This design was run with modified .lib files in place of the original ASAP7 PDK's. Gate delays, capacitances and power were changed (see the excerpt below), so these are not the results of the original ASAP7. The PDK's .lef, .gds and wire RC files are unchanged.

**src/rtl/seq_multiplier.sv**
```systemverilog
// Unsigned shift-and-add multiplier that consumes one multiplier bit per clock.
// The product lands on op WIDTH cycles after start is accepted, with a one-cycle done pulse.
module seq_multiplier #(
    parameter int WIDTH = 8
) (
    input  logic               clk,
    input  logic               rst_n,
    input  logic               start,
    input  logic [WIDTH-1:0]   a,
    input  logic [WIDTH-1:0]   b,
    output logic [2*WIDTH-1:0] op,
    output logic               busy,
    output logic               done
);
    localparam int PW = 2 * WIDTH;
    localparam int CW = $clog2(WIDTH);

    typedef enum logic {IDLE, RUN} state_t;

    state_t         state;
    logic [PW-1:0]  a_reg;
    logic [WIDTH-1:0] b_reg;
    logic [PW-1:0]  acc;
    logic [CW-1:0]  cnt;
    logic [PW-1:0]  acc_next;

    // a_reg shifts left and b_reg shifts right, so b_reg[0] is always the current bit.
    assign acc_next = acc + (b_reg[0] ? a_reg : '0);

    always_ff @(posedge clk) begin
        if (!rst_n) begin
            state <= IDLE;
            a_reg <= '0;
            b_reg <= '0;
            acc   <= '0;
            cnt   <= '0;
            op    <= '0;
            busy  <= 1'b0;
            done  <= 1'b0;
        end else begin
            done <= 1'b0;
            case (state)
                IDLE: begin
                    if (start) begin
                        a_reg <= PW'(a);
                        b_reg <= b;
                        acc   <= '0;
                        cnt   <= '0;
                        busy  <= 1'b1;
                        state <= RUN;
                    end
                end
                RUN: begin
                    acc   <= acc_next;
                    a_reg <= a_reg << 1;
                    b_reg <= b_reg >> 1;
                    cnt   <= cnt + CW'(1);
                    if (cnt == CW'(WIDTH - 1)) begin
                        op    <= acc_next;
                        done  <= 1'b1;
                        busy  <= 1'b0;
                        state <= IDLE;
                    end
                end
                default: state <= IDLE;
            endcase
        end
    end
endmodule

```
**config.mk**
```make
export PLATFORM = asap7
export DESIGN_NAME = seq_multiplier
export DESIGN_NICKNAME = d
export VERILOG_FILES = /design/src/rtl/seq_multiplier.sv
export SDC_FILE = /design/constraint.sdc
export NUM_CORES = 1
export LEC_CHECK = 0
export ABC_AREA = 1
export BC_NLDM_LIB_FILES = /design/modified/asap7sc7p5t_AO_RVT_FF_nldm_211120.lib /design/modified/asap7sc7p5t_INVBUF_RVT_FF_nldm_220122.lib /design/modified/asap7sc7p5t_OA_RVT_FF_nldm_211120.lib /design/modified/asap7sc7p5t_SIMPLE_RVT_FF_nldm_211120.lib /design/modified/asap7sc7p5t_SEQ_RVT_FF_nldm_220123.lib
export BUFFER_PORTS_ARGS = -buffer_cell BUFx2_ASAP7_75t_R
export CAP_MARGIN = 20
export CORE_AREA = 1 1 12.6 12.8
export CORNER = BC
export CTS_CLUSTER_DIAMETER = 50
export DETAILED_ROUTE_END_ITERATION = 6
export DIE_AREA = 0 0 13.6 13.8
export GPL_TIMING_DRIVEN = 0
export PLACE_DENSITY = 0.62
export SYNTH_ARGS = -nofsm -noshare
export SYNTH_HDL_FRONTEND = slang
export SYNTH_SLANG_ARGS = --single-unit
```
**constraint.sdc**
```tcl
# times in ps, capacitances in fF
create_clock -name clk -period 510 [get_ports clk]
set_input_delay 51 -clock clk [delete_from_list [all_inputs] [get_ports clk]]
set_output_delay 51 -clock clk [all_outputs]
set_load 2 [all_outputs]
```
**asap7_excerpts/config.mk**
```make
# From asap7/config.mk (excerpt)
# A value set with ?= is a default, which the design's own settings replace.
export DONT_USE_CELLS          = *x1p*_ASAP7* *xp*_ASAP7*
export DONT_USE_CELLS          += SDF* ICG*
export PLACE_DENSITY ?= 0.60
export MIN_ROUTING_LAYER       ?= M2
export MIN_CLK_ROUTING_LAYER   ?= M4
export MAX_ROUTING_LAYER       ?= M7
```
**asap7_excerpts/tech.lef**
```lef
# From asap7/lef/asap7_tech_1x_201209.lef (excerpt)
LAYER M2
  TYPE ROUTING ;
  DIRECTION HORIZONTAL ;
  WIDTH 0.018 ;
  PITCH 0.045 0.036 ;
END M2
LAYER M3
  TYPE ROUTING ;
  DIRECTION VERTICAL ;
  PITCH 0.036 ;
  WIDTH 0.018 ;
END M3
LAYER M4
  TYPE ROUTING ;
  DIRECTION HORIZONTAL ;
  PITCH 0.048 ;
  WIDTH 0.024 ;
END M4
LAYER M5
  TYPE ROUTING ;
  DIRECTION VERTICAL ;
  PITCH 0.048 ;
  WIDTH 0.024 ;
END M5
LAYER M6
  TYPE ROUTING ;
  DIRECTION HORIZONTAL ;
  PITCH 0.064 ;
  WIDTH 0.032 ;
END M6
LAYER M7
  TYPE ROUTING ;
  DIRECTION VERTICAL ;
  PITCH 0.064 ;
  WIDTH 0.032 ;
  TYPE ROUTING ;
  DIRECTION VERTICAL ;
END M7
# From asap7/lef/asap7sc7p5t_28_R_1x_220121a.lef (excerpt)
SITE asap7sc7p5t
  CLASS CORE ;
  SIZE 0.054 BY 0.270 ;
END asap7sc7p5t
```
**asap7_excerpts/setRC.tcl**
```tcl
# From asap7/setRC.tcl (excerpt)
# Resistance in kohm and capacitance in fF, per um of wire. Final timing uses extracted values instead.
set_layer_rc -layer M2 -resistance 4.62311E-02 -capacitance 1.84542E-01
set_layer_rc -layer M3 -resistance 3.63251E-02 -capacitance 1.53955E-01
set_layer_rc -layer M4 -resistance 2.03083E-02 -capacitance 1.89434E-01
set_layer_rc -layer M5 -resistance 1.93005E-02 -capacitance 1.71593E-01
set_layer_rc -layer M6 -resistance 1.18619E-02 -capacitance 1.76146E-01
set_layer_rc -layer M7 -resistance 1.25311E-02 -capacitance 1.47030E-01
set_wire_rc -signal -resistance 3.23151E-02 -capacitance 1.73323E-01
set_wire_rc -clock -resistance 5.13971E-02 -capacitance 1.44549E-01
```
**asap7_excerpts/modified/cells.lib**
```liberty
/* modified .lib: these are not the original PDK's values */
/* An excerpt, not the whole library; the values are the modified ones that the flow read. Cells:
   for some kinds of gate, the type with the most total area after synthesis of the first run. Some
   cells of the worst setup path after synthesis of the first run are included. Some of that path's
   arcs have their delay table, with only the index points near the path's slews and loads. Of an
   arc's conditions, only those that set its delay on the path are kept. The other tables are
   samples, cut to their first index points. Units and nominal conditions, the same in each file,
   are given once. Everything else is left out. */
/* /design/modified/asap7sc7p5t_AO_RVT_FF_nldm_211120.lib (modified) */
library (asap7sc7p5t_AO_RVT_FF_nldm_211120) {
  delay_model : table_lookup;
  capacitive_load_unit (1,ff);
  leakage_power_unit : "1pW";
  time_unit : "1ps";
  voltage_unit : "1V";
  nom_voltage : 0.77;
  lu_table_template (delay_template_7x7_x1) {
    variable_1 : input_net_transition;
    variable_2 : total_output_net_capacitance;
  }
  cell (AO22x1_ASAP7_75t_R) {
    area : 0.13122;
    leakage_power () {
      value : 161.725;
    }
    pin (Y) {
      direction : output;
      function : "(A1 * A2) + (B1 * B2)";
      timing () {
        related_pin : "A1";
        timing_sense : positive_unate;
        timing_type : combinational;
        cell_rise (delay_template_7x7_x1) {
          index_1 ("5, 10");
          index_2 ("0.72, 1.44, 2.88");
          values ( \
            "28.4193, 32.9638, 40.8055", \
            "30.1802, 34.7188, 42.5603" \
          );
        }
      }
    }
    pin (A1) {
      direction : input;
      capacitance : 0.415121;
    }
    pin (A2) {
      direction : input;
      capacitance : 0.451093;
    }
    pin (B1) {
      direction : input;
      capacitance : 0.439486;
    }
    pin (B2) {
      direction : input;
      capacitance : 0.466129;
    }
  }
}
/* /design/modified/asap7sc7p5t_INVBUF_RVT_FF_nldm_220122.lib (modified) */
library (asap7sc7p5t_INVBUF_RVT_FF_nldm_211120) {
  lu_table_template (delay_template_7x7_x1) {
    variable_1 : input_net_transition;
    variable_2 : total_output_net_capacitance;
  }
  power_lut_template (power_template_7x7_x1) {
    variable_1 : input_transition_time;
    variable_2 : total_output_net_capacitance;
  }
  cell (BUFx2_ASAP7_75t_R) {
    area : 0.0729;
    leakage_power () {
      value : 143.515;
    }
    pin (Y) {
      direction : output;
      function : "A";
    }
    pin (A) {
      direction : input;
      capacitance : 0.727073;
    }
  }
  cell (BUFx6f_ASAP7_75t_R) {
    area : 0.1458;
    pin (Y) {
      direction : output;
      function : "A";
      timing () {
        related_pin : "A";
        timing_sense : positive_unate;
        timing_type : combinational;
        cell_rise (delay_template_7x7_x1) {
          index_1 ("10, 20, 40");
          index_2 ("5.76, 11.52");
          values ( \
            "17.3344, 20.8288", \
            "20.4001, 23.9096", \
            "24.6254, 28.2229" \
          );
        }
      }
    }
    pin (A) {
      direction : input;
      capacitance : 1.67978;
    }
  }
  cell (INVx1_ASAP7_75t_R) {
    area : 0.04374;
    leakage_power () {
      value : 42.7272;
    }
    pin (Y) {
      direction : output;
      function : "!A";
      internal_power () {
        related_pin : "A";
        rise_power (power_template_7x7_x1) {
          index_1 ("5, 10");
          index_2 ("0.72, 1.44");
          values ( \
            "0.199826, 0.205802", \
            "0.192398, 0.195995" \
          );
        }
      }
    }
    pin (A) {
      direction : input;
      capacitance : 0.923017;
    }
  }
  cell (INVx4_ASAP7_75t_R) {
    area : 0.08748;
    pin (Y) {
      direction : output;
      function : "!A";
      timing () {
        related_pin : "A";
        timing_sense : negative_unate;
        timing_type : combinational;
        cell_rise (delay_template_7x7_x1) {
          index_1 ("40, 80");
          index_2 ("5.76, 11.52");
          values ( \
            "15.041, 21.2557", \
            "20.26, 28.5078" \
          );
        }
      }
    }
    pin (A) {
      direction : input;
      capacitance : 3.50096;
    }
  }
}
/* /design/modified/asap7sc7p5t_OA_RVT_FF_nldm_211120.lib (modified) */
library (asap7sc7p5t_OA_RVT_FF_nldm_211120) {
  lu_table_template (delay_template_7x7_x1) {
    variable_1 : input_net_transition;
    variable_2 : total_output_net_capacitance;
  }
  power_lut_template (power_template_7x7_x1) {
    variable_1 : input_transition_time;
    variable_2 : total_output_net_capacitance;
  }
  cell (OAI21x1_ASAP7_75t_R) {
    area : 0.11664;
    leakage_power () {
      value : 117.215;
    }
    pin (Y) {
      direction : output;
      function : "(!A1 * !A2) + (!B)";
      timing () {
        related_pin : "A2";
        timing_sense : negative_unate;
        timing_type : combinational;
        cell_fall (delay_template_7x7_x1) {
          index_1 ("5, 10, 20, 40");
          index_2 ("0.72, 1.44, 2.88");
          values ( \
            "6.20211, 7.70154, 10.6411", \
            "7.11029, 8.70911, 11.6642", \
            "8.44922, 10.2557, 13.4998", \
            "10.2701, 12.5017, 16.3405" \
          );
        }
      }
      internal_power () {
        related_pin : "B";
        when : "(!A1 * A2)";
        rise_power (power_template_7x7_x1) {
          index_1 ("5, 10, 20");
          index_2 ("0.72, 1.44");
          values ( \
            "0.416948, 0.42501", \
            "0.407289, 0.412154", \
            "0.407404, 0.411096" \
          );
        }
      }
    }
    pin (A1) {
      direction : input;
      capacitance : 1.31356;
    }
    pin (A2) {
      direction : input;
      capacitance : 1.14366;
    }
    pin (B) {
      direction : input;
      capacitance : 1.46162;
    }
  }
}
/* /design/modified/asap7sc7p5t_SIMPLE_RVT_FF_nldm_211120.lib (modified) */
library (asap7sc7p5t_SIMPLE_RVT_FF_nldm_250407) {
  lu_table_template (delay_template_7x7) {
    variable_1 : input_net_transition;
    variable_2 : total_output_net_capacitance;
  }
  cell (AND3x1_ASAP7_75t_R) {
    area : 0.08748;
    cell_leakage_power : 91.5649;
    leakage_power () {
      value : 91.5649;
    }
    pin (Y) {
      direction : output;
      function : "(A * B * C)";
      timing () {
        related_pin : "B";
        timing_sense : positive_unate;
        timing_type : combinational;
        cell_rise (delay_template_7x7) {
          index_1 ("10, 20, 40, 80");
          index_2 ("0.72, 1.44, 2.88");
          values ( \
            "18.073, 20.7219, 25.2643", \
            "19.9709, 22.6345, 27.1861", \
            "22.7251, 25.4606, 30.1162", \
            "26.7572, 29.547, 34.2444" \
          );
        }
      }
    }
    pin (A) {
      direction : input;
      capacitance : 0.58799;
    }
    pin (B) {
      direction : input;
      capacitance : 0.551202;
    }
    pin (C) {
      direction : input;
      capacitance : 0.580875;
    }
  }
  cell (FAx1_ASAP7_75t_R) {
    area : 0.20412;
    cell_leakage_power : 177.425;
    leakage_power () {
      value : 177.425;
    }
    pin (CON) {
      direction : output;
      function : "(!A * !B) + (!A * !CI) + (!B * !CI)";
      timing () {
        related_pin : "B";
        timing_sense : negative_unate;
        timing_type : combinational;
        when : "(!A * CI)";
        cell_rise (delay_template_7x7) {
          index_1 ("10, 20, 40");
          index_2 ("0.72, 1.44");
          values ( \
            "19.5778, 24.2488", \
            "23.1179, 27.788", \
            "29.3953, 34.914" \
          );
        }
      }
    }
    pin (SN) {
      direction : output;
      function : "(A * B * !CI) + (A * !B * CI) + (!A * B * CI) + (!A * !B * !CI)";
    }
    pin (A) {
      direction : input;
      capacitance : 2.30891;
    }
    pin (B) {
      direction : input;
      capacitance : 2.53344;
    }
    pin (CI) {
      direction : input;
      capacitance : 1.86596;
    }
  }
  cell (NAND2x1_ASAP7_75t_R) {
    area : 0.08748;
    cell_leakage_power : 129.981;
    leakage_power () {
      value : 129.981;
    }
    pin (Y) {
      direction : output;
      function : "(!A) + (!B)";
      timing () {
        related_pin : "B";
        timing_sense : negative_unate;
        timing_type : combinational;
        cell_fall (delay_template_7x7) {
          index_1 ("10, 20, 40");
          index_2 ("0.72, 1.44");
          values ( \
            "10.7513, 13.9211", \
            "13.0208, 17.2285", \
            "15.594, 21.2408" \
          );
        }
      }
    }
    pin (A) {
      direction : input;
      capacitance : 1.30557;
    }
    pin (B) {
      direction : input;
      capacitance : 1.30747;
    }
  }
  cell (NOR2x1_ASAP7_75t_R) {
    area : 0.08748;
    cell_leakage_power : 59.176;
    leakage_power () {
      value : 59.176;
    }
    pin (Y) {
      direction : output;
      function : "(!A * !B)";
      timing () {
        related_pin : "A";
        timing_sense : negative_unate;
        timing_type : combinational;
        cell_rise (delay_template_7x7) {
          index_1 ("5, 10");
          index_2 ("0.72, 1.44, 2.88");
          values ( \
            "12.9738, 16.5859, 23.6507", \
            "15.3041, 19.0315, 26.1317" \
          );
        }
      }
    }
    pin (A) {
      direction : input;
      capacitance : 1.01318;
    }
    pin (B) {
      direction : input;
      capacitance : 1.0269;
    }
  }
  cell (XOR2x2_ASAP7_75t_R) {
    area : 0.16038;
    cell_leakage_power : 173.492;
    leakage_power () {
      value : 173.492;
    }
    pin (Y) {
      direction : output;
      function : "(A * !B) + (!A * B)";
      timing () {
        related_pin : "A";
        timing_sense : non_unate;
        timing_type : combinational;
        cell_rise (delay_template_7x7) {
          index_1 ("20, 40");
          index_2 ("1.44, 2.88");
          values ( \
            "50.9762, 55.8476", \
            "58.0689, 62.9018" \
          );
        }
      }
    }
    pin (A) {
      direction : input;
      capacitance : 1.05558;
    }
    pin (B) {
      direction : input;
      capacitance : 1.14664;
    }
  }
}
/* /design/modified/asap7sc7p5t_SEQ_RVT_FF_nldm_220123.lib (modified) */
library (asap7sc7p5t_SEQ_RVT_FF_nldm_220123) {
  lu_table_template (delay_template_7x7) {
    variable_1 : input_net_transition;
    variable_2 : total_output_net_capacitance;
  }
  power_lut_template (passive_power_template_7x1) {
    variable_1 : input_transition_time;
  }
  cell (DFFHQNx1_ASAP7_75t_R) {
    area : 0.2916;
    leakage_power () {
      value : 244.131;
    }
    pin (QN) {
      direction : output;
      function : "IQN";
      timing () {
        related_pin : "CLK";
        timing_sense : non_unate;
        timing_type : rising_edge;
        cell_fall (delay_template_7x7) {
          index_1 ("5, 10");
          index_2 ("5.76, 11.52, 23.04");
          values ( \
            "58.9978, 76.2876, 108.179", \
            "60.7862, 78.0588, 109.969" \
          );
        }
      }
    }
    pin (CLK) {
      direction : input;
      capacitance : 0.694273;
      internal_power () {
        when : "(!D * !QN)";
        fall_power (passive_power_template_7x1) {
          index_1 ("5, 10, 20");
          values ( \
            "1.02191, 1.01366, 1.00632" \
          );
        }
      }
    }
    pin (D) {
      direction : input;
      capacitance : 0.826395;
    }
    ff (IQN,IQNN) {
      clocked_on : "CLK";
      next_state : "!D";
    }
  }
}
```
Results with the modified .lib:
Use of the excerpt's cells after synthesis of the first run.
Instances and area: DFFHQNx1 (number 62, total area 18.079 um^2); OAI21x1 (number 89, total area 10.381 um^2); INVx1 (number 179, total area 7.829 um^2); AND3x1 (number 43, total area 3.762 um^2); AO22x1 (number 25, total area 3.280 um^2); NAND2x1 (number 30, total area 2.624 um^2); NOR2x1 (number 15, total area 1.312 um^2); BUFx2 (number 14, total area 1.021 um^2); XOR2x2 (number 3, total area 0.481 um^2); BUFx6f (number 2, total area 0.292 um^2); FAx1 (number 1, total area 0.204 um^2); INVx4 (number 1, total area 0.087 um^2); types not in the excerpt (18) (number 101, total area 9.798 um^2); all cells (number 565, total area 59.151 um^2).

Slew, load and delay along the worst setup path after synthesis of the first run. No wires, ideal clock.

Path type: reg-to-reg. Clock arrival at the launching flip-flop: 0.0 ps.

Arc by arc: DFFHQNx1 (timing arc CLK -> QN, transitions rise -> fall, slew at the input 0.0 ps, fanout 5, load 8.60 fF, arc delay 65.7 ps, arrival at the output 65.7 ps); INVx4 (timing arc A -> Y, transitions fall -> rise, slew at the input 60.0 ps, fanout 9, load 6.33 fF, arc delay 18.4 ps, arrival at the output 84.1 ps); BUFx6f (timing arc A -> Y, transitions rise -> rise, slew at the input 22.7 ps, fanout 10, load 5.96 fF, arc delay 21.1 ps, arrival at the output 105.2 ps); AND3x1 (timing arc B -> Y, transitions rise -> rise, slew at the input 11.7 ps, fanout 2, load 1.60 fF, arc delay 21.5 ps, arrival at the output 126.7 ps); INVx1 (timing arc A -> Y, transitions rise -> fall, slew at the input 14.5 ps, fanout 3, load 3.60 fF, arc delay 14.4 ps, arrival at the output 141.2 ps); FAx1 (timing arc B -> CON, transitions fall -> rise, slew at the input 20.3 ps, fanout 2, load 1.18 fF, arc delay 26.2 ps, arrival at the output 167.4 ps); AND3x1 (timing arc B -> Y, transitions rise -> rise, slew at the input 40.0 ps, fanout 2, load 1.50 fF, arc delay 25.7 ps, arrival at the output 193.0 ps); INVx1 (timing arc A -> Y, transitions rise -> fall, slew at the input 14.6 ps, fanout 3, load 2.21 fF, arc delay 11.0 ps, arrival at the output 204.0 ps); OAI21x1 (timing arc A2 -> Y, transitions fall -> rise, slew at the input 14.1 ps, fanout 4, load 2.99 fF, arc delay 15.8 ps, arrival at the output 219.9 ps); XOR2x2 (timing arc A -> Y, transitions rise -> rise, slew at the input 24.8 ps, fanout 2, load 1.91 fF, arc delay 54.3 ps, arrival at the output 274.1 ps); NAND2x1 (timing arc B -> Y, transitions rise -> fall, slew at the input 20.1 ps, fanout 1, load 0.92 fF, arc delay 14.2 ps, arrival at the output 288.4 ps); INVx1 (timing arc A -> Y, transitions fall -> rise, slew at the input 18.2 ps, fanout 1, load 1.14 fF, arc delay 9.9 ps, arrival at the output 298.3 ps); OAI21x1 (timing arc A2 -> Y, transitions rise -> fall, slew at the input 11.9 ps, fanout 1, load 0.92 fF, arc delay 7.8 ps, arrival at the output 306.1 ps); INVx1 (timing arc A -> Y, transitions fall -> rise, slew at the input 14.6 ps, fanout 1, load 0.83 fF, arc delay 7.9 ps, arrival at the output 314.0 ps).

Arrival: 314.0 ps. Data required time: 492.0 ps. Slack: 178.0 ps.

Results with the modified .lib:
==> results.json, run 1 <==
{
  "busiest_layer": "M2",
  "syn_inst": 565,
  "slowest_delay_ps": 75,
  "fmax_mhz": 2780,
  "core_um2": 134,
  "final_common_cell": "INVx1",
  "most-common-layout-cells": "INVx1 (179), OAI21x1 (89), DFFHQNx1 (62), BUFx2 (49), AND3x1 (43)",
  "n_antenna_cell": 0,
  "r2r.worst_path.cells": 13,
  "postCtsSetupRepairBufs": 0,
  "die_x_um": 13.6,
  "synthesis.area_um2": 59.2,
  "synth_nets": 585,
  "synth-seq-cells": 62,
  "first_pass_iters": 3,
  "fillers": 737,
  "clock_path_buffers": 2,
  "crit_buf_inv": 6,
  "irDropWorstVdd_v": 0.00279,
  "drv_cap": 0,
  "drive_gt1_frac": 0.223,
  "gp_congestion": 0.530,
  "post-route-util": 0.488,
  "hpwl_um": 907,
  "fin_crit_ps": 360,
  "route.detailed.drc": 0,
  "area_delta_synth_final_pct": 10.7,
  "crit_path_start_kind": "flip-flop",
  "hold_viol": 0,
  "num_vias": 4190,
  "worstPathRequired_ps": 561,
  "drt_iter0_drc": 55,
  "nets": 631,
  "syn_area_per_cell_um2": 0.105,
  "relSlewSlack": 0.751,
  "yosys_warnings": 1,
  "worstSetupStartpoint": "b_reg[0]",
  "setup_tns_ps": 0,
  "grt_max_degree": 11,
  "synthFlopType": "DFFHQNx1",
  "crit_end": "acc[4]",
  "die_area_um2": 188,
  "fin_worst_skew_ps": 3.95,
  "numCtsBuffers": 9,
  "slew_violations": 0,
  "cp.arrival_ps": 411,
  "crit_cells": 13,
  "via_per_inst": 5.99,
  "grt_util_all_layers": 0.0755,
  "path_cells": "INVx4 > BUFx6f > AND3x1 > INVx1 > FAx1 > AND3x1 > INVx1 > OAI21x1 > XOR2x2 > NAND2x1 > INVx1 > OAI21x1 > INVx1",
  "rrSetupSlack_ps": 150,
  "timing.final.crit_share": 0.706,
  "postCtsResizedCells": 0,
  "placed_area_um2": 64.2,
  "worst_slew_pin_slew_ps": 79.8,
  "m3_usage": 0.144,
  "path_class": "flip-flop to flip-flop",
  "crit_slowest_cell": "DFFHQNx1",
  "leakage_nw": 64.6,
  "grt_pass1_wl_um": 1800,
  "rr_startpoint": "b_reg[0]",
  "cts_tree": "done",
  "hold_ws_ps": 27.3,
  "worstPathMaxFanout": 10,
  "wl_m2_um": 472,
  "crit_top_cell": "INVx1",
  "fin_area_um2": 65.5,
  "route.antenna.remaining_nets": 0,
  "setup_viol_count_final": 0,
  "rsz0062_at_grt": "no",
  "std_cell_rows": 43,
  "ys_seq_area_frac": 0.306,
  "grt_overflow": 0,
  "p_per_area_mw_per_mm2": 6550,
  "crit_family": "buffers and inverters",
  "hold_path.class": "input port to flip-flop",
  "avgRoutedWirePerCell_um": 1.54,
  "async_flop_share": 0,
  "synth.distinct_cells": 30,
  "r2r_end": "acc[4]",
  "clk_root_buffer_cell": "BUFx4",
  "ios": 37,
  "cts.clk_slew.worst_paths_ps": 23,
  "run_status": "finished clean",
  "m2_usage": 0.176,
  "m4_usage": 0.0192,
  "cts_max_level": 3,
  "clk_latency_ps": 61,
  "cts_num_sinks": 62,
  "wirelength_um": 1080,
  "io_buffer_count": 35,
  "routed-wl-m3_um": 509,
  "endpoint_kind": "flip-flop",
  "cts_hold_repair.buffers": 0,
  "grt_pass1_vias": 3954,
  "initial_core_util": 0.441,
  "m4WireLength_um": 62,
  "die_y_um": 13.8
}
## power breakdown
part,internal [mW],switching [mW]
Combinational,0.0149,0.0250
Sequential,0.261,0.00321
Clock,0.0405,0.0840
## cell usage after synthesis, types with 2 or more instances
master | instances | share of area
INVx1 | 179 | 0.13
OAI21x1 | 89 | 0.18
DFFHQNx1 | 62 | 0.31
AND3x1 | 43 | 0.064
AND2x2 | 34 | 0.050
NAND2x1 | 30 | 0.044
AO21x1 | 25 | 0.037
AO22x1 | 25 | 0.055
NOR2x1 | 15 | 0.022
BUFx2 | 14 | 0.017
INVx2 | 11 | 0.011
OA21x2 | 6 | 0.010
AO32x1 | 4 | 0.0079
NOR2x2 | 4 | 0.0099
AND2x4 | 3 | 0.0074
BUFx3 | 3 | 0.0044
XOR2x2 | 3 | 0.0081
BUFx6f | 2 | 0.0049
OAI22x1 | 2 | 0.0049
## worst reg2reg max path, stage delays in order, from the launching register on
cell      delay [ps]
DFFHQNx1          75
INVx4             24
BUFx6f            25
AND3x1            23
INVx1             16
FAx1              29
AND3x1            27
INVx1             13
OAI21x1           19
XOR2x2            58
NAND2x1           15
INVx1             10
OAI21x1            8
INVx1              9
## worst min-delay path by stage
stage                       from     end  cells past startpoint
final                      rst_n  cnt[0]                      3
after global routing       rst_n  cnt[0]                      3
after CTS                  rst_n  cnt[0]                      3
after detailed placement   op[8]   op[8]                      1
after global placement    op[15]  op[15]                      1
after floorplan           op[15]  op[15]                      1
## kinds of logic (layout without fill, tap and decap cells)
kind of cell,Yosys count,in the layout,synth area share
AOI/OAI and AO/OA,154,154,0.297
xor gates and xnor gates,4,4,0.0111
adders and majority gates,1,1,0.00345
buffers and inverters,211,260,0.173
DFF,62,62,0.306
and+or+nand+nor,133,133,0.210
## cell type report
| class | count | area [µm²] | area share |
|---|---|---|---|
| Inverter | 191 | 8.56 | 0.131 |
| Clock inverter | 5 | 0.335 | 0.00512 |
| Clock buffer | 9 | 0.919 | 0.0140 |
| Timing Repair Buffer | 35 | 2.55 | 0.0390 |
| Tap cell | 86 | 2.51 | 0.0383 |
| Multi-Input combinational cell | 292 | 30.8 | 0.471 |
| Buffer | 20 | 1.68 | 0.0256 |
| Sequential cell | 62 | 18.1 | 0.276 |
## per-stage QoR
| step | power, mW | setup WS [ps] | instances |
|---|---|---|---|
| 2_1_floorplan | 0.307 | 178 | 565 |
| 3_3_place_gp | 0.315 | 148 | 686 |
| 3_5_place_dp | 0.315 | 146 | 686 |
| 4_1_cts | 0.432 | 148 | 700 |
| 5_1_grt | 0.439 | 133 | 700 |
| 6_report | 0.429 | 150 | 700 |
## routing by layer
layer  share of wire  vias up
M7                 0        -
M6                 0        0
M5             0.034        0
M4             0.057       32
M3              0.47      142
M2              0.44     2204
M1                 -     1812
Note: power is estimated with default switching activity, not from simulation.
==> run 2: changes to the inputs <==
--- a/config.mk
+++ b/config.mk
@@ -15,7 +15,7 @@
 export DETAILED_ROUTE_END_ITERATION = 6
 export DIE_AREA = 0 0 13.6 13.8
 export GPL_TIMING_DRIVEN = 0
-export PLACE_DENSITY = 0.62
+export PLACE_DENSITY = 0.64
 export SYNTH_ARGS = -nofsm -noshare
 export SYNTH_HDL_FRONTEND = slang
 export SYNTH_SLANG_ARGS = --single-unit
==> constraint.sdc (replaced) <==
# times in ps, capacitances in fF
create_clock -name clk -period 301 [get_ports clk]
set_input_delay 30.1 -clock clk [delete_from_list [all_inputs] [get_ports clk]]
set_output_delay 30.1 -clock clk [all_outputs]
set_load 2 [all_outputs]
Results with the modified .lib:
==> run 2 against run 1 <==
Compared with the run above:
- the flow now finishes with violations (negative setup slack)
- clock skew grew 0.35 ps
- design area grew 3.8%
- worst hold slack lost 22 ps
- non-clock buffer count grew 14
- core utilization grew 1.8 points
- first-iteration DRC count grew 9.1%
- via count grew 2.8%
- setup slack lost 170 ps
- critical path depth is the same
- die area is the same
- critical path type unchanged
- largest cell class unchanged
==> results.json, run 2 (synthesis results as in run 1) <==
{
  "die_x_um": 13.6,
  "worst_slew_pin_slew_ps": 66.4,
  "worstPathRequired_ps": 353,
  "gp_congestion": 0.542,
  "crit_family": "buffers and inverters",
  "route.detailed.drc": 0,
  "avgRoutedWirePerCell_um": 1.55,
  "r2r_end": "acc[4]",
  "hpwl_um": 904,
  "setup_tns_ps": -154,
  "rr_startpoint": "b_reg[0]",
  "core_um2": 134,
  "slew_violations": 0,
  "io_buffer_count": 35,
  "hold_ws_ps": 5.26,
  "multiInputGateArea_um2": 31.5,
  "min_from": "rst_n",
  "leakage_nw": 69.1,
  "grt_pass1_wl_um": 1870,
  "nets": 646,
  "die_y_um": 13.8,
  "timing.final.crit_share": 1.06,
  "crit_end": "acc[4]",
  "hold_path.class": "input port to flip-flop",
  "numCtsBuffers": 9,
  "fillers": 743,
  "worst_slack_ps": -19.0,
  "rrSetupSlack_ps": -19,
  "path_class": "flip-flop to flip-flop",
  "worstSetupStartpoint": "b_reg[0]",
  "crit_slowest_cell": "DFFHQNx2",
  "endpoint_kind": "flip-flop",
  "route.antenna.remaining_nets": 0,
  "die_area_um2": 188,
  "cts_tree": "done",
  "final_common_cell": "INVx1",
  "cts.clk_slew.worst_paths_ps": 24,
  "wirelength_um": 1110,
  "fmax_mhz": 3130,
  "r2r.worst_path.cells": 13,
  "crit_buf_inv": 6,
  "grt_pass1_vias": 4173,
  "cp.arrival_ps": 371,
  "clk_latency_ps": 61,
  "drt_iter0_drc": 60,
  "initial_core_util": 0.441,
  "relSlewSlack": 0.793,
  "cts_max_level": 3,
  "rsz0062_at_grt": "yes",
  "crit_cells": 13,
  "fin_crit_ps": 320,
  "crit_top_cell": "INVx1",
  "seq_area_um2": 18.1,
  "most-common-layout-cells": "INVx1 (177), OAI21x1 (89), DFFHQNx1 (61), BUFx2 (50), AND3x1 (41)",
  "grt_max_degree": 12,
  "p_per_area_mw_per_mm2": 11200,
  "clock_path_buffers": 2,
  "fin_worst_skew_ps": 4.30,
  "grt_util_all_layers": 0.0776,
  "drv_cap": 0,
  "area_delta_synth_final_pct": 14.8,
  "drive_gt1_frac": 0.260,
  "p_total_mw": 0.758,
  "std_cell_rows": 43,
  "n_antenna_cell": 0,
  "via_per_inst": 6.01,
  "pre_cts_ws_ps": -54.0,
  "first_pass_iters": 3,
  "clk_root_buffer_cell": "BUFx4",
  "hold_depth": 3,
  "run_status": "finished, violations left",
  "num_vias": 4309,
  "setup_viol_count_final": 15,
  "irDropWorstVdd_v": 0.00423,
  "ios": 37,
  "cts_hold_repair.buffers": 0,
  "path_cells": "INVx4 > BUFx6f > AND3x4 > INVx3 > FAx1 > AND3x1 > INVx1 > OAI21x1 > XOR2x2 > NAND2x1 > INVx1 > OAI21x1 > INVx1",
  "grt_overflow": 0,
  "crit_path_start_kind": "flip-flop",
  "failed_checks": "negative setup slack",
  "worstPathMaxFanout": 4,
  "slowest_delay_ps": 66,
  "hold_viol": 0,
  "cts_num_sinks": 62
}
-- run 2: cell types whose count changed in the layout (fill, tap and decap cells not counted), moves of 3 or more --
cell,previous run,this run
BUFx3,3,13
NOR2x1,15,10
NOR2x2,4,9
AND3x4,1,4
BUFx4f,0,3
-- run 2: final cells by class --
class                      instances  area share
multi-input combinational        292       0.464
sequential                        62       0.266
inverter                         191       0.127
timing repair buffer              49      0.0582
tap                               86      0.0369
buffer                            20      0.0247
clock buffer                      11      0.0163
clock inverter                     5     0.00601
timing repair inverter             1    0.000859
-- run 2: metrics by stage --
| stage | util | std cells | area [µm²] |
|---|---|---|---|
| 2_1_floorplan | - | 565 | 59.2 |
| 3_3_place_gp | 0.479 | 686 | 64.2 |
| 3_5_place_dp | 0.479 | 686 | 64.2 |
| 4_1_cts | 0.501 | 710 | 67.2 |
| 5_1_grt | 0.506 | 717 | 67.9 |
| 6_report | 0.506 | 717 | 67.9 |
-- run 2: metal layers --
layer,vias up,track usage,wire [µm]
M1,1843,-,-
M6,0,0,0
M7,-,0,0
M2,2278,0.182,468
M3,157,0.152,533
M5,0,0.0320,40
M4,31,0.0138,67
-- run 2: worst min path at each step --
| stage | to | slack (ps) |
|---|---|---|
| after global placement | op[11] | 42 |
| after global routing | cnt[0] | 3 |
| after floorplan | op[15] | 41 |
| after detailed placement | op[13] | 42 |
| final | cnt[0] | 5 |
| after CTS | cnt[0] | 3 |
-- run 2: power breakdown --
group	leakage (nW)	total (mW)	internal (mW)	switching, mW
combinational	50.8	0.0711	0.0271	0.0440
clock	1.73	0.239	0.0827	0.156
sequential	16.6	0.448	0.443	0.00505
total	69.1	0.758	0.553	0.205
-- run 2: worst reg2reg max path: stages (launching register included) --
cell,delay [ps]
DFFHQNx2,66
INVx4,15
BUFx6f,19
AND3x4,23
INVx3,8
FAx1,23
AND3x1,28
INVx1,12
OAI21x1,17
XOR2x2,56
NAND2x1,15
INVx1,12
OAI21x1,8
INVx1,9
-- run 2: timing repair --
| item | 4_1_cts | 5_1_grt |
|---|---|---|
| pin swaps | 11 | 8 |
| endpoints found under the hold margin | 0 | 0 |
| endpoints found under the setup margin | 18 | 23 |
| gates resized for setup | 13 | 1 |
| setup buffers | 7 | 7 |
| gates cloned | 1 | 0 |
==> run 3: changes to the inputs <==
--- a/config.mk
+++ b/config.mk
@@ -15,7 +15,8 @@
 export DETAILED_ROUTE_END_ITERATION = 6
 export DIE_AREA = 0 0 13.6 13.8
 export GPL_TIMING_DRIVEN = 0
-export PLACE_DENSITY = 0.64
+export PLACE_DENSITY = 0.62
+export SKIP_LAST_GASP = 1
 export SYNTH_ARGS = -nofsm -noshare
 export SYNTH_HDL_FRONTEND = slang
 export SYNTH_SLANG_ARGS = --single-unit
==> constraint.sdc (replaced) <==
# times in ps, capacitances in fF
create_clock -name clk -period 295 [get_ports clk]
set_input_delay 29.5 -clock clk [delete_from_list [all_inputs] [get_ports clk]]
set_output_delay 29.5 -clock clk [all_outputs]
set_load 2 [all_outputs]
Results with the modified .lib:
==> run 3 against run 2 <==
Compared with the run above:
- the run still ends with negative setup slack unresolved
- sequential power is 2% higher
- sequential share of layout area is 0.16 points higher
- via count is 1.3% lower
- setup slack worse by 1.0 ps
- first-iteration DRC count decreased by 3.3%
- critical endpoint is now acc[12]
==> results.json, run 3 (synthesis results as in run 1) <==
{
  "cts_tree": "done",
  "most-common-layout-cells": "INVx1 (177), OAI21x1 (89), DFFHQNx1 (61), BUFx2 (50), AND3x1 (41)",
  "worst_slack_ps": -20.0,
  "grt_pass1_vias": 4018,
  "failed_checks": "negative setup slack",
  "crit_top_cell": "INVx1",
  "fin_area_um2": 67.5,
  "io_buffer_count": 35,
  "rsz0062_at_grt": "yes",
  "seq_area_um2": 18.1,
  "slowest_delay_ps": 63,
  "drv_cap": 0,
  "worstPathMaxFanout": 10,
  "num_vias": 4255,
  "wl_m2_um": 463,
  "clk_latency_ps": 61,
  "die_area_um2": 188,
  "fmax_mhz": 3170,
  "fillers": 760,
  "routed-wl-m3_um": 529,
  "rrSetupSlack_ps": -20,
  "cts.clk_slew.worst_paths_ps": 24,
  "cts_num_sinks": 62,
  "fin_worst_skew_ps": 4.19,
  "multiInputGateArea_um2": 31.7,
  "drt_iter0_drc": 58,
  "std_cell_rows": 43,
  "worstPathRequired_ps": 346,
  "worst_slew_pin_slew_ps": 65.6,
  "fin_crit_ps": 315,
  "path_cells": "BUFx4f > BUFx6f > OAI21x1 > INVx1 > NOR2x2 > INVx1 > OAI21x1 > BUFx6f > AND3x4 > INVx1 > AND3x1 > OAI21x1 > INVx1 > OAI21x1 > INVx1",
  "route.detailed.drc": 0,
  "worstSetupStartpoint": "b_reg[0]",
  "min_from": "rst_n",
  "area_delta_synth_final_pct": 14.1,
  "die_x_um": 13.6,
  "irDropWorstVdd_v": 0.00424,
  "endpoint_kind": "flip-flop",
  "grt_pass1_wl_um": 1830,
  "drive_gt1_frac": 0.256,
  "run_status": "finished, violations left",
  "crit_path_start_kind": "flip-flop",
  "hold_viol": 0,
  "path_class": "flip-flop to flip-flop",
  "final_common_cell": "INVx1",
  "timing.final.crit_share": 1.07,
  "m4WireLength_um": 77,
  "avgRoutedWirePerCell_um": 1.57,
  "leakage_nw": 67.9,
  "rr_startpoint": "b_reg[0]",
  "numCtsBuffers": 9,
  "clock_path_buffers": 2,
  "die_y_um": 13.8,
  "pre_cts_ws_ps": -58.0,
  "cts_hold_repair.buffers": 0,
  "hpwl_um": 909,
  "p_per_area_mw_per_mm2": 11400,
  "cp.arrival_ps": 366,
  "hold_ws_ps": 5.07,
  "crit_slowest_cell": "DFFHQNx2",
  "setup_tns_ps": -207,
  "cts_max_level": 3,
  "wirelength_um": 1120,
  "core_um2": 134,
  "grt_util_all_layers": 0.0776,
  "ios": 37,
  "route.antenna.remaining_nets": 0,
  "n_antenna_cell": 0,
  "clk_root_buffer_cell": "BUFx4",
  "relSlewSlack": 0.795,
  "nets": 639,
  "initial_core_util": 0.441,
  "via_per_inst": 5.99,
  "first_pass_iters": 4,
  "setup_viol_count_final": 20,
  "gp_congestion": 0.531,
  "hold_path.class": "input port to flip-flop",
  "grt_overflow": 0,
  "slew_violations": 0,
  "grt_max_degree": 12,
  "placed_area_um2": 64.2,
  "p_total_mw": 0.773
}
-- run 3: changes by cell type in the layout (fill, tap and decap cells not counted) --
cell	change
BUFx3	-6
NOR2x1	-3
NOR2x2	+3
INVx2	-2
INVx3	+1
INVx4	+1
INVx5	-1
-- run 3: area by class of cell --
type	count	share of cell area
flip-flops and latches	62	0.268
well taps	86	0.0371
multi-input cells	292	0.469
inverters	191	0.127
repair buffers	43	0.0507
clock buffers	11	0.0164
plain buffers	20	0.0248
clock inverters	5	0.00605
-- run 3: path summary, 6_finish.rpt --
kind              to  cells after the start
min reg2reg   op[11]                      1
max          acc[12]                     15
max reg2reg  acc[12]                     15
min           cnt[0]                      3
-- run 3: layer usage --
metal | global-route usage | up-vias | part of all wire
M1 | - | 1829 | -
M2 | 0.180 | 2224 | 0.42
M3 | 0.149 | 168 | 0.47
M4 | 0.0179 | 34 | 0.069
M5 | 0.0342 | 0 | 0.039
M6 | 0 | 0 | 0
M7 | 0 | - | 0
-- run 3: repair_timing --
item	CTS	global route
resized for setup	15	2
setup endpoints to repair	23	24
setup buffers	8	0
pin swaps	16	7
cloned	0	0
-- run 3: worst max-delay path: cells and delay by family (launching register included) --
family | cells | cell delay [ps]
AO/OA/AOI/OAI | 4 | 40
buffers and inverters | 8 | 127
flip-flops | 1 | 63
AND/OR/NAND/NOR | 3 | 67
-- run 3: power breakdown --
| group | total, mW | switching (mW) | internal (mW) |
|---|---|---|---|
| sequential | 0.457 | 0.00507 | 0.452 |
| clock | 0.244 | 0.160 | 0.0844 |
| combinational | 0.0718 | 0.0448 | 0.0270 |
-- run 3: metrics by stage --
step	cells	utilization
CTS	710	0.502
global route	710	0.503
floorplan	565	-
global placement	686	0.479
finish	710	0.503
detailed placement	686	0.479
